## config.mk

```make
export PLATFORM = ihp-sg13g2
export DESIGN_NAME = blast_wall_clearer
export DESIGN_NICKNAME = d
export VERILOG_FILES = /design/src/rtl/blast_wall_clearer.sv
export SDC_FILE = /design/constraint.sdc
export NUM_CORES = 1
export LEC_CHECK = 0
export BUFFER_PORTS_ARGS = -buffer_cell sg13g2_buf_2
export CAP_MARGIN = 20
export CELL_PAD_IN_SITES_DETAIL_PLACEMENT = 1
export CELL_PAD_IN_SITES_GLOBAL_PLACEMENT = 1
export CORE_MARGIN = 20
export CORE_UTILIZATION = 38
export CTS_BUF_LIST = sg13g2_buf_4 sg13g2_buf_8
export CTS_CLUSTER_SIZE = 6
export DETAILED_ROUTE_END_ITERATION = 12
export PLACE_DENSITY = 0.86
export RECOVER_POWER = 50
export SYNTH_ARGS = -nofsm -noshare
export SYNTH_HDL_FRONTEND = slang
export SYNTH_SLANG_ARGS = --single-unit
export TNS_END_PERCENT = 1
```

## constraint.sdc

```tcl
create_clock -name clk -period 2.8 [get_ports clk]
set_input_delay 0 -clock clk [delete_from_list [all_inputs] [get_ports clk]]
set_output_delay 0 -clock clk [all_outputs]
set_load 0.03 [all_outputs]
```

## src/rtl/blast_wall_clearer.sv

```systemverilog
// Blast propagation engine: walks a detonation outward UP/DOWN/LEFT/RIGHT, streams flame tiles
// and issues wall-clear writes. Define BLAST_PIERCE_EN to let blasts continue through cleared walls.
module blast_wall_clearer #(
  parameter int MAZE_COLS = 19,
  parameter int MAZE_ROWS = 13,
  parameter int RANGE_W   = 3
) (
  input  logic               clk,
  input  logic               reset,
  input  logic               start,
  input  logic [4:0]         bomb_col,
  input  logic [3:0]         bomb_row,
  input  logic [RANGE_W-1:0] blast_range,
  output logic               query_valid,
  output logic [4:0]         query_col,
  output logic [3:0]         query_row,
  input  logic [1:0]         tile_type,
  output logic               clr_valid,
  output logic [4:0]         clr_col,
  output logic [3:0]         clr_row,
  input  logic               clr_ready,
  output logic               flame_valid,
  output logic [4:0]         flame_col,
  output logic [3:0]         flame_row,
  output logic               busy,
  output logic               done,
  output logic [4:0]         walls_cleared
);

  typedef enum logic [2:0] {
    S_IDLE, S_CENTER, S_Q, S_W, S_CLR, S_NEXTDIR, S_DONE
  } state_t;

  typedef enum logic [1:0] {D_UP, D_DOWN, D_LEFT, D_RIGHT} dir_t;

  localparam logic signed [5:0] COLS_S = 6'(MAZE_COLS);
  localparam logic signed [5:0] ROWS_S = 6'(MAZE_ROWS);

  state_t             state, stateNext;
  dir_t               dir, dirNext;
  logic [4:0]         bombCol;
  logic [3:0]         bombRow;
  logic [RANGE_W-1:0] blastRange;
  logic [RANGE_W:0]   step, stepNext;
  logic [4:0]         wallCount, wallCountNext;
  logic               loadBomb;

  logic signed [5:0]  stepS, tgtCol, tgtRow;
  logic               inBounds, stepPast;
  logic [4:0]         tgtColOut;
  logic [3:0]         tgtRowOut;

  assign stepS = signed'(6'(step));

  // Target tile in 6-bit signed space so row 0 UP / col 0 LEFT go negative instead of wrapping.
  always_comb begin
    tgtCol = signed'({1'b0, bombCol});
    tgtRow = signed'({2'b00, bombRow});
    case (dir)
      D_UP:    tgtRow = tgtRow - stepS;
      D_DOWN:  tgtRow = tgtRow + stepS;
      D_LEFT:  tgtCol = tgtCol - stepS;
      default: tgtCol = tgtCol + stepS;
    endcase
  end

  assign inBounds  = (tgtCol >= 6'sd0) && (tgtCol < COLS_S) &&
                     (tgtRow >= 6'sd0) && (tgtRow < ROWS_S);
  assign stepPast  = step > {1'b0, blastRange};
  assign tgtColOut = tgtCol[4:0];
  assign tgtRowOut = tgtRow[3:0];

  always_ff @(posedge clk) begin
    if (reset) begin
      state      <= S_IDLE;
      dir        <= D_UP;
      step       <= '0;
      wallCount  <= '0;
      bombCol    <= '0;
      bombRow    <= '0;
      blastRange <= '0;
    end else begin
      state     <= stateNext;
      dir       <= dirNext;
      step      <= stepNext;
      wallCount <= wallCountNext;
      if (loadBomb) begin
        bombCol    <= bomb_col;
        bombRow    <= bomb_row;
        blastRange <= blast_range;
      end
    end
  end

  always_comb begin
    stateNext     = state;
    dirNext       = dir;
    stepNext      = step;
    wallCountNext = wallCount;
    loadBomb      = 1'b0;
    query_valid   = 1'b0;
    query_col     = '0;
    query_row     = '0;
    clr_valid     = 1'b0;
    clr_col       = '0;
    clr_row       = '0;
    flame_valid   = 1'b0;
    flame_col     = '0;
    flame_row     = '0;
    busy          = 1'b1;
    done          = 1'b0;

    case (state)
      S_IDLE: begin
        busy = 1'b0;
        if (start) begin
          loadBomb      = 1'b1;
          wallCountNext = '0;
          stateNext     = S_CENTER;
        end
      end
      S_CENTER: begin
        flame_valid = 1'b1;
        flame_col   = bombCol;
        flame_row   = bombRow;
        dirNext     = D_UP;
        stepNext    = 1;
        stateNext   = S_Q;
      end
      S_Q: begin
        if (stepPast || !inBounds) begin
          stateNext = S_NEXTDIR;
        end else begin
          query_valid = 1'b1;
          query_col   = tgtColOut;
          query_row   = tgtRowOut;
          stateNext   = S_W;
        end
      end
      S_W: begin
        case (tile_type)
          2'd0: begin
            flame_valid = 1'b1;
            flame_col   = tgtColOut;
            flame_row   = tgtRowOut;
            stepNext    = step + 1'b1;
            stateNext   = S_Q;
          end
          2'd1: begin
            flame_valid = 1'b1;
            flame_col   = tgtColOut;
            flame_row   = tgtRowOut;
            stateNext   = S_CLR;
          end
          default: stateNext = S_NEXTDIR;
        endcase
      end
      S_CLR: begin
        // step is frozen here, so the target (and thus clr_col/clr_row) holds until the handshake.
        clr_valid = 1'b1;
        clr_col   = tgtColOut;
        clr_row   = tgtRowOut;
        if (clr_ready) begin
          if (wallCount != 5'd31) wallCountNext = wallCount + 1'b1;
`ifdef BLAST_PIERCE_EN
          stepNext  = step + 1'b1;
          stateNext = S_Q;
`else
          stateNext = S_NEXTDIR;
`endif
        end
      end
      S_NEXTDIR: begin
        stepNext  = 1;
        stateNext = S_Q;
        case (dir)
          D_UP:    dirNext = D_DOWN;
          D_DOWN:  dirNext = D_LEFT;
          D_LEFT:  dirNext = D_RIGHT;
          default: stateNext = S_DONE;
        endcase
      end
      S_DONE: begin
        busy      = 1'b0;
        done      = 1'b1;
        stateNext = S_IDLE;
      end
      default: stateNext = S_IDLE;
    endcase
  end

  assign walls_cleared = wallCount;

endmodule

```

=== Word-level counts from Yosys, hierarchy flattened ===
Cells that the tools add are included.

* Flip-flop bits (word level): 26
* Bits of input ports: 18
* Output and inout bits: 37
* Logic and storage cells: 88

* $add $sub $neg: 6
* Magnitude comparators: 5
* Eq/ne operators: 15
* Multiplexer cells: 35
* Reductions and logical operators: 20

{| class="wikitable"
|+ Operator list
! cell !! number
|-
| $mux W5 || 7
|-
| $pmux W6 S2 || 2
|-
| $mux W4 || 5
|-
| $pmux W5 S2 || 2
|-
| $pmux W3 S6 || 1
|-
| $pmux W4 S2 || 2
|-
| $ge A6 B1 Y1 const B || 2
|-
| $mux W3 || 4
|-
| $eq A3 B3 Y1 const B || 3
|-
| $mux W1 || 8
|-
| $ne A2 B2 Y1 const B || 4
|-
| $reduce_or A2 Y1 || 4
|-
| $add A5 B4 Y6 || 1
|-
| $eq A3 B2 Y1 const B || 2
|-
| $lt A6 B5 Y1 const B || 1
|-
| $lt A6 B6 Y1 const B || 1
|-
| $pmux W2 S3 || 1
|-
| $pmux W3 S2 || 1
|-
| $reduce_and A2 Y1 || 3
|-
| $reduce_bool A2 Y1 || 3
|-
| $sub A5 B4 Y6 || 1
|-
| $add A4 B4 Y5 || 1
|-
| $add A5 B1 Y5 const B || 1
|-
| $ne A5 B5 Y1 const B || 1
|-
| other kinds (16) || 20
|}

=== Longest topological paths before layout ===
Gate-level depths: netlist (run 1).

* Depth after elaboration: 11
* Depth in mapped cells: 12
* Gate-level depth less buffers: 9

=== Least setup slack after synthesis (run 1) ===
OpenSTA, ideal clock, no wires.

* Path kind: register to register
* Start point: register dir[0]
* End point: register state[1]
* Setup time: 0.124 ns
* Data arrival time: 1.592 ns
* Required time: 2.676 ns
* Setup slack: 1.084 ns
* Stages on the path, launching flop included: 11
* Buffers on the path: 1
* Clock period less this slack: 1.716 ns
* Cells stage by stage: dfrbpq_1 nand2b_2 mux2_1 a221oi_1 and3_1 nor4_1 or4_1 or4_1 a21o_1 buf_8 a21oi_2

* Longest elaborated chain between the ends: 11
* Elaborated cells on any way between the ends: 17
* Classes of those cells: 4 x order compare; 2 x eq/ne; 4 x mux; 7 x reduce/logical

{| class="wikitable"
|+ Ends and longest elaborated chain
! item !! line !! text
|-
| start: declaration || 40 || <nowiki>dir_t dir, dirNext;</nowiki>
|-
| start signal: assignment || 84 || <nowiki>dir <= dirNext;</nowiki>
|-
| $eq A2 B1 Y1 / $logic_not A2 Y1 (equally long branches) || 59 || <nowiki>case (dir)</nowiki>
|-
| $reduce_or A2 Y1 (no line) || - ||
|-
| $pmux W6 S2 || 59 ||
|-
| $ge A6 B1 Y1 / $lt A6 B6 Y1 (equally long branches) || 67 || <nowiki>assign inBounds = (tgtCol >= 6'sd0) && (tgtCol < COLS_S) &&</nowiki>
|-
| $logic_and A1 B1 Y1 (2 in a row) || 67 ||
|-
| $logic_and A1 B1 Y1 * || 68 || <nowiki>(tgtRow >= 6'sd0) && (tgtRow < ROWS_S);</nowiki>
|-
| $logic_not A1 Y1 * || 131 || <nowiki>if (stepPast || !inBounds) begin</nowiki>
|-
| $logic_or A1 B1 Y1 * || 131 ||
|-
| $mux W3 * || 131 ||
|-
| $pmux W3 S6 * || 113 || <nowiki>case (state)</nowiki>
|-
| end signal: assignment || 83 || <nowiki>state <= stateNext;</nowiki>
|-
| end: declaration || 39 || <nowiki>state_t state, stateNext;</nowiki>
|}

Mark *: on every way between the ends. The rest lies on a longest branch, timed or not.
A chain may end at the register's enable or synchronous reset.

=== Final worst setup path (run 1) ===
* Start point: register dir[1]
* End point: output port query_row[2]

* Longest elaborated chain between the ends: 11
* Elaborated cells on any way between the ends: 17
* Classes of those cells: 4 x order compare; 2 x eq/ne; 4 x mux; 7 x reduce/logical

{| class="wikitable"
|+ Ends and longest elaborated chain
! item !! line !! text
|-
| $eq A2 B1 Y1 / $logic_not A2 Y1 (equally long branches) || 59 ||
|-
| $reduce_or A2 Y1 (no line) || - ||
|-
| $pmux W6 S2 || 59 ||
|-
| $ge A6 B1 Y1 / $lt A6 B6 Y1 (equally long branches) || 67 ||
|-
| $logic_and A1 B1 Y1 (2 in a row) || 67 ||
|-
| $logic_and A1 B1 Y1 || 68 ||
|-
| $logic_not A1 Y1 || 131 ||
|-
| $logic_or A1 B1 Y1 || 131 ||
|-
| $mux W4 * || 131 ||
|-
| $mux W4 * || 113 ||
|-
| end: declaration || 16 || <nowiki>output logic [3:0] query_row,</nowiki>
|}

Marks and branches as above.

==> results of run 1 <==
critical path: stages, from the launching register on:
cell      delay, ps
dfrbpq_1        230
buf_1           200
nor2b_2         200
nor3_1           70
a221oi_1        320
and3_1          200
nor4_1           50
or4_1           220
or4_1           190
a21o_1          220
buf_1           170
nor2_2           80
buf_2           130
layout make-up:
class | instances | share of cell area, %
multi-input cells | 287 | 52.1
flip-flops and latches | 26 | 24.2
repair buffers | 93 | 16.7
tie cells | 26 | 3.58
inverters | 18 | 1.86
clock buffers | 5 | 1.38
clock inverters | 2 | 0.207
power by group:
part,internal (uW),switching [uW]
clock,68.4,86.0
combinational,120,185
sequential,533,22.6
logic make-up (layout without fill, tap and decap cells):
logic type             count (synthesis)  in the layout
AND/OR/NAND/NOR                      188            188
AO/OA/AOI/OAI                         74             74
buffers and inverters                 44            118
multiplexers                           4              4
XOR/XNOR                              21             21
flip-flops                            26             26
other                                  1             26
flip-flops by register name, summed over array words and instances (netlist names):
register,count
blastRange,3
state,3
bombRow,4
bombCol,5
step,4
dir,2
walls_cleared,5
placed cells by master, fill, tap and decap left out:
cell type,n
nand4_1,4
inv_1,20
nand2b_2,1
xor2_1,9
or3_1,4
nand3_1,14
mux2_1,4
nor4_1,5
dlygate4sd3_1,14
a221oi_1,5
o21ai_1,27
nand2_1,57
nand3b_1,3
xnor2_1,12
dfrbpq_1,26
nor2b_1,13
and4_1,2
a21oi_1,28
nor3_1,14
tiehi,26
a21oi_2,1
a21o_1,7
nor2b_2,1
buf_4,5
nor2_2,7
nor2_1,37
buf_1,37
nand2b_1,7
and2_1,11
a22oi_1,6
or4_1,2
or2_1,4
buf_2,42
and3_1,2
worst paths after layout:
| kind | startpoint | endpoint | slack (ps) | depth (start not counted) |
|---|---|---|---|---|
| setup / recovery | dir[1]$_SDFFE_PP0P_ | query_row[2] | 310 | 12 |
| hold / removal | tile_type[1] | state[0]$_SDFFE_PP0P_ | 100 | 5 |
| setup reg to reg | dir[1]$_SDFFE_PP0P_ | state[1]$_SDFFE_PP0P_ | 530 | 11 |
| hold reg to reg | walls_cleared[4]$_SDFFE_PP0P_ | walls_cleared[4]$_SDFFE_PP0P_ | 310 | 2 |
stage by stage:
step | worst slack [ps] | hold WS, ps | cell area, um2 | utilization (%)
6_report | 309 | 102 | 5270 | 48.4
5_1_grt | 133 | 110 | 5270 | 48.4
4_1_cts | 296 | 89.0 | 5290 | 48.6
3_5_place_dp | 539 | 158 | 4980 | 45.8
3_3_place_gp | 648 | 156 | 4980 | 45.8
2_1_floorplan | 1080 | 106 | 4540 | -
repair_timing:
item | CTS | global route
gates resized for setup | 0 | 0
endpoints found under the hold margin | 14 | 0
hold buffers | 14 | 0
metal layers:
| layer | GRT usage, % | up-vias | wire (um) | part of all wire, % |
|---|---|---|---|---|
| Metal1 | - | 1393 | - | - |
| Metal2 | 18.3 | 1233 | 6270 | 55 |
| Metal3 | 10.3 | 59 | 4690 | 41 |
| Metal4 | 0.257 | 0 | 405 | 3.6 |
| Metal5 | 0 | - | 0 | 0 |
==> flow_summary.yaml, run 1 <==
drt:
  vias: 2685
  antenna_left: 0
  drt_pass1_iterations: 4
  drc: 0
  wl_per_cell_um: 24.9
  drt_iter0_drc: 133
  vias_per_cell: 5.88
  routed_wl_um: 11400
critical_path:
  cp_data_required_time_ps: 2800
  arrival_ps: 2490
  cp-start-kind: "flip-flop"
  crit_path_end_kind: "primary output"
  crit_fanout: 8
  path_class: "flip-flop to primary output"
logic_synthesis:
  synth-warning-count: 1
  ys_types: 33
  ys_ff_latch: 26
  syn_area_um2: 4350
  muxShareOfSynthArea_pct: 1.67
  synth_comb_area_leader: "simple AND/OR/NAND/NOR gates"
  synth.area.top_cells: "dfrbpq_1 (29%), nand2_1 (9.5%), nor2_1 (6.2%)"
  syn_avg_cell_area_um2: 12.2
  synthCells: 358
  synth_xor_xnor_area_share_pct: 7.00
  ys_seq_area_share_pct: 29.3
  synth.top_cell.area_share_pct: 29.3
  ys_top_cells_by_count: "nand2_1 (57), nor2_1 (37), a21oi_1 (28)"
  synth_top_area_cell: "dfrbpq_1"
  synth_compound_area_share_pct: 17.0
  synth_flop_cell: "dfrbpq_1"
  yosysMostFrequentCell: "nand2_1"
  yosys.area_share.simple_pct: 37.4
cells_and_area:
  fin_cells: 457
  final-seq-area_um2: 1270
  nets: 475
  diodes: 0
  multi_input_area_um2: 2750
  layout-drive-gt1-share_pct: 12.5
  area_delta_synth_final_pct: 21.0
  num-fill-cells: 867
sta:
  period_share_pct: 89.0
  clock.fmax_mhz: 401
  rsz0062_at_grt: "false"
  setup_tns_ps: 0
  setup_viol: 0
  drv_fanout: 0
  period_minus_slack_ps: 2490
  slew_viol_final: 0
  worstMarginPinSlew_ps: 358
  slew_headroom_pct: 85.7
  finalHoldViolations: 0
  skew_ps: 11.5
pwr:
  finalPower_uw: 1020
  ir_worst_vdd_v: 0.00272
  p_leak_uw: 0.316
  power.density_nw_per_um2: 193
clocking:
  path_clk_slew_ps: 60
  clock_sinks: 26
  cts_made_buffers: 5
  root_buffer: "buf_4"
  cts_setup_buffers: 0
  cts_buffer_depth: 2
  cts_tree: "done"
  clock_latency_ps: 200
  htree_levels: 2
floorplan:
  num_rows: 27
  core_um2: 10900
  die_area_um2: 21600
  dieWidth_um: 147
  io_pins: 55
  n_tap_cell: 0
  die_height_um: 147
  start_util_pct: 40.0
flow_run:
  maxCapViolCount: 0
place:
  dp_hpwl_um: 9300
  port_buffers: 54
  placed_cells: 436
  gp_congestion: 0.512
global_routing:
  grt_pass1_vias: 2714
  antenna_found_initial: 0
  grt_max_degree: 9
  grt_overflow: 0
  grt_util_all_layers_pct: 6.95
  grt_pass1_wl_um: 17400
hold_path:
  holdCritPathClass: "input port to flip-flop"
outcome:
  status: "completed"
Power figures use the tool's default switching activity.
==> run 2, diff against run 1 <==
--- a/config.mk
+++ b/config.mk
@@ -12,3 +12,3 @@
 export CORE_MARGIN = 20
-export CORE_UTILIZATION = 38
+export CORE_UTILIZATION = 47
 export CTS_BUF_LIST = sg13g2_buf_4 sg13g2_buf_8
@@ -16,3 +16,3 @@
 export DETAILED_ROUTE_END_ITERATION = 12
-export PLACE_DENSITY = 0.86
+export PLACE_DENSITY = 0.95
 export RECOVER_POWER = 50
==> constraint.sdc (replaced) <==
create_clock -name clk -period 2.8 [get_ports clk]
set_input_delay 0.28 -clock clk [delete_from_list [all_inputs] [get_ports clk]]
set_output_delay 0.28 -clock clk [all_outputs]
set_load 0.03 [all_outputs]
==> flow_summary.yaml, run 2 (same netlist as run 1, synthesis figures left out) <==
sta:
  worstMarginPinSlew_ps: 327
  period_minus_slack_ps: 2640
  period_share_pct: 94.1
  rsz0062_at_grt: "false"
  setup_tns_ps: 0
  clock.fmax_mhz: 379
  fin_hold_ws_ps: 251
  slew_headroom_pct: 87.0
  drv_fanout: 0
  slew_viol_final: 0
  setup_viol: 0
  finalHoldViolations: 0
  skew_ps: 6.50
floorplan:
  die_area_um2: 18600
  core_um2: 8710
  io_pins: 55
  die_height_um: 136
  n_tap_cell: 0
  start_util_pct: 50.0
  dieWidth_um: 136
  num_rows: 24
global_routing:
  grt_overflow: 0
  grt_util_all_layers_pct: 8.80
  grt_pass1_wl_um: 18400
  grt_pass1_vias: 2765
  grt_max_degree: 9
  antenna_found_initial: 0
outcome:
  status: "completed"
clocking:
  cts_made_buffers: 5
  clock_sinks: 26
  root_buffer: "buf_4"
  cts_tree: "done"
  htree_levels: 2
  clock_latency_ps: 190
  cts_buffer_depth: 2
  path_clk_slew_ps: 50
place:
  port_buffers: 54
  placed_cell_area_um2: 4980
  placed_cells: 436
  dp_hpwl_um: 9830
  gp_congestion: 0.497
critical_path:
  crit_end: "query_col[2]"
  path_delay_family: "simple AND/OR/NAND/NOR gates"
  arrival_ps: 2360
  cp_data_required_time_ps: 2520
  timing.rr.start: "step[0]$_SDFFE_PP0P_"
  worstPathCellList: "buf_1, nor2_1, mux2_1, a221oi_1, and3_1, nor4_1, or4_1, or4_1, a21o_1, buf_2, nor2_2, buf_2"
  rrSetupSlack_ps: 770
  path_depth: 12
  startpoint: "step[0]$_SDFFE_PP0P_"
  worst_r2r_endpoint: "state[1]$_SDFFE_PP0P_"
  r2r_cells: 10
  crit_path_end_kind: "primary output"
  cp-start-kind: "flip-flop"
  slowest_delay_ps: 300
  crit_fanout: 8
  cp_slowest_cell: "a221oi_1"
  path_class: "flip-flop to primary output"
  path_buf_inv: 3
hold_path:
  hold_depth: 3
  holdCritPathClass: "input port to flip-flop"
pwr:
  p_leak_uw: 0.190
  power.density_nw_per_um2: 199
  ir_worst_vdd_v: 0.00211
cells_and_area:
  layout_commonest_cell: "nand2_1"
  design_area_um2: 5070
  diodes: 0
  area_delta_synth_final_pct: 16.3
  fin_cells: 445
  nets: 463
  layout_common_cells: "nand2_1 (57), buf_2 (49), nor2_1 (37), buf_1 (32), a21oi_1 (28)"
  layout-drive-gt1-share_pct: 14.4
drt:
  wl_per_cell_um: 26.8
  vias_per_cell: 6.17
  drc: 0
  drt_iter0_drc: 229
  drt_pass1_iterations: 4
  vias: 2744
  routed_wl_um: 11900
  antenna_left: 0
flow_run:
  maxCapViolCount: 0
[run 2: changes by cell type in the layout (fill, tap and decap cells not counted), sizes merged]
cell / previous run / this run
buf: 84 / 86
dlygate4sd3: 14 / 0
[run 2: power breakdown]
group          internal, uW  total [uW]  switching, uW
sequential              533         558           24.5
clock                  68.3         148           79.9
combinational           114         302            188
total                   715        1010            293
[run 2: worst reg2reg max path: cells and delay by family, from the launching register on]
family | cells | stage delay, ps
mux | 1 | 120
buf+inv | 1 | 190
simple gates | 5 | 760
compound gates | 3 | 600
flops | 1 | 260
[run 2: area by class of cell]
cell class | instances | area [um2]
clock buffer | 5 | 72.6
clock inverter | 2 | 10.9
tie | 26 | 189
multi-input combinational | 287 | 2750
sequential | 26 | 1270
fill | 705 | 3640
inverter | 18 | 98.0
timing repair buffer | 81 | 677
[run 2: what timing repair did]
action | CTS | global route
hold buffers | 0 | 0
setup buffers | 0 | 2
endpoints found under the hold margin | 0 | 0
resized for setup | 0 | 2
setup endpoints to repair | 0 | 5
[run 2: metrics by stage]
stage | total power, uW | util, % | worst slack, ps
detailed placement | 857 | 57.2 | 337
global route | 1050 | 58.2 | 32.1
finish | 1010 | 58.2 | 165
floorplan | 776 | - | 846
CTS | 1000 | 58.1 | 112
global placement | 843 | 57.2 | 505
[run 2: worst min-delay path by stage]
stage / from / to / slack, ps
2_1_floorplan: blastRange[0]$_SDFFE_PP0P_ / blastRange[0]$_SDFFE_PP0P_ / 280
3_3_place_gp: walls_cleared[4]$_SDFFE_PP0P_ / walls_cleared[4]$_SDFFE_PP0P_ / 290
3_5_place_dp: bombRow[0]$_SDFFE_PP0P_ / bombRow[0]$_SDFFE_PP0P_ / 310
4_1_cts: blast_range[1] / blastRange[1]$_SDFFE_PP0P_ / 250
5_1_grt: blast_range[0] / blastRange[0]$_SDFFE_PP0P_ / 250
6_report: blast_range[1] / blastRange[1]$_SDFFE_PP0P_ / 250
[run 2: per-layer routing]
layer / vias to the layer above / global-route usage (%) / wire, um
Metal1: 1368 / - / -
Metal2: 1280 / 23.9 / 6430
Metal3: 96 / 12.2 / 4750
Metal4: 0 / 0.618 / 727
Metal5: - / 0 / 0
==> run 3, diff against run 2 <==
- CELL_PAD_IN_SITES_DETAIL_PLACEMENT: 1 -> 0
- CELL_PAD_IN_SITES_GLOBAL_PLACEMENT: 1 -> 2
- CORE_UTILIZATION: 47 -> 37
==> flow_summary.yaml, run 3 (same netlist as run 1, synthesis figures left out) <==
sta:
  slew_viol_final: 0
  drv_fanout: 0
  period_minus_slack_ps: 2620
  rsz0062_at_grt: "false"
  slew_headroom_pct: 87.3
  worstMarginPinSlew_ps: 319
  clock.fmax_mhz: 382
  period_share_pct: 93.6
  finalHoldViolations: 0
  skew_ps: 5.18
  setup_tns_ps: 0
  setup_viol: 0
clocking:
  cts_buffer_depth: 2
  cts_tree: "done"
  cts_made_buffers: 5
  path_clk_slew_ps: 50
  clock_sinks: 26
  root_buffer: "buf_4"
  clock_latency_ps: 190
  htree_levels: 2
critical_path:
  worstPathCellList: "buf_2, inv_1, o21ai_1, nand3_1, buf_1, nor4_1, nor4_1, or4_1, or4_1, a21o_2, buf_1, nor2_2, buf_2"
  r2r_cells: 12
  crit_fanout: 8
  path_buf_inv: 5
  path_class: "flip-flop to primary output"
  cp_data_required_time_ps: 2520
  slowest_delay_ps: 270
  path_depth: 13
  path_delay_family: "simple AND/OR/NAND/NOR gates"
  cp_slowest_cell: "dfrbpq_1"
  arrival_ps: 2340
  cp-start-kind: "flip-flop"
  crit_path_end_kind: "primary output"
hold_path:
  holdCritPathClass: "input port to flip-flop"
  hold_depth: 3
drt:
  antenna_left: 0
  drc: 0
  drt_iter0_drc: 131
  drt_pass1_iterations: 4
  top_layer_used: "Metal4"
  metal4_length_um: 261
  routed_wl_um: 10200
  vias_per_cell: 5.70
  wl_metal2_um: 5390
  wl_per_cell_um: 22.9
  vias: 2548
  wl_metal3_um: 4560
global_routing:
  grt_util_all_layers_pct: 6.28
  grt_max_degree: 9
  grt_overflow: 0
  grt_pass1_wl_um: 15800
  grt_pass1_vias: 2562
  antenna_found_initial: 0
pwr:
  ir_worst_vdd_v: 0.00245
  power.density_nw_per_um2: 196
  p_leak_uw: 0.379
cells_and_area:
  layout-drive-gt1-share_pct: 14.3
  layout_common_cells: "nand2_1 (57), buf_2 (48), nor2_1 (37), buf_1 (35), a21oi_1 (28)"
  nets: 465
  finish.utilization_pct: 46.1
  diodes: 0
  area_delta_synth_final_pct: 16.7
  num-fill-cells: 737
  layout_commonest_cell: "nand2_1"
place:
  gp_congestion: 0.495
  dp_hpwl_um: 8520
  port_buffers: 54
floorplan:
  die_height_um: 148
  dieWidth_um: 148
  core_um2: 11000
  die_area_um2: 22000
  n_tap_cell: 0
  io_pins: 55
  start_util_pct: 39.5
  num_rows: 27
flow_run:
  maxCapViolCount: 0
outcome:
  status: "completed"
[run 3: area by class of cell]
type	instances	area, um2	area share [%]
Clock buffer	5	72.6	1.43
Clock inverter	2	10.9	0.214
Inverter	18	98.0	1.93
Multi-Input combinational cell	287	2750	54.1
Sequential cell	26	1270	25.1
Tie cell	26	189	3.71
Timing Repair Buffer	83	689	13.6
[run 3: final timing paths]
| check | start | endpoint | slack, ps |
|---|---|---|---|
| setup / recovery | step[0]$_SDFFE_PP0P_ | query_row[0] | 180 |
| hold reg to reg | walls_cleared[4]$_SDFFE_PP0P_ | walls_cleared[4]$_SDFFE_PP0P_ | 310 |
| setup reg to reg | step[0]$_SDFFE_PP0P_ | state[1]$_SDFFE_PP0P_ | 640 |
| hold / removal | bomb_col[2] | bombCol[2]$_SDFFE_PP0P_ | 250 |
[run 3: layer usage]
| layer | GRT usage, % | vias up |
|---|---|---|
| Metal1 | - | 1371 |
| Metal2 | 15.3 | 1144 |
| Metal3 | 10.4 | 33 |
| Metal4 | 0 | 0 |
| Metal5 | 0 | - |
[run 3: tightest hold or removal path, stage by stage]
cell and delay (ps):
buf_2 60, nand2_1 30, a21oi_1 50
[run 3: power by group]
part           switching, uW  internal (uW)
clock network           80.4           68.3
registers               23.6            533
logic                    176            113
[run 3: timing repair]
| action | in CTS | in global routing |
|---|---|---|
| setup endpoints to repair | 0 | 3 |
| hold buffers | 0 | 0 |
| resized for setup | 0 | 1 |
| setup buffers | 0 | 3 |
[run 3: metrics by stage]
stage | total power [uW] | worst slack, ps | hold slack (ps) | area [um2] | instances
floorplan | 776 | 846 | 278 | 4540 | 383
CTS | 1000 | 100 | 240 | 5070 | 444
detailed placement | 850 | 344 | 307 | 4990 | 437
global placement | 849 | 372 | 291 | 4990 | 437
global route | 1050 | 1.69 | 236 | 5080 | 447
finish | 995 | 180 | 254 | 5080 | 447
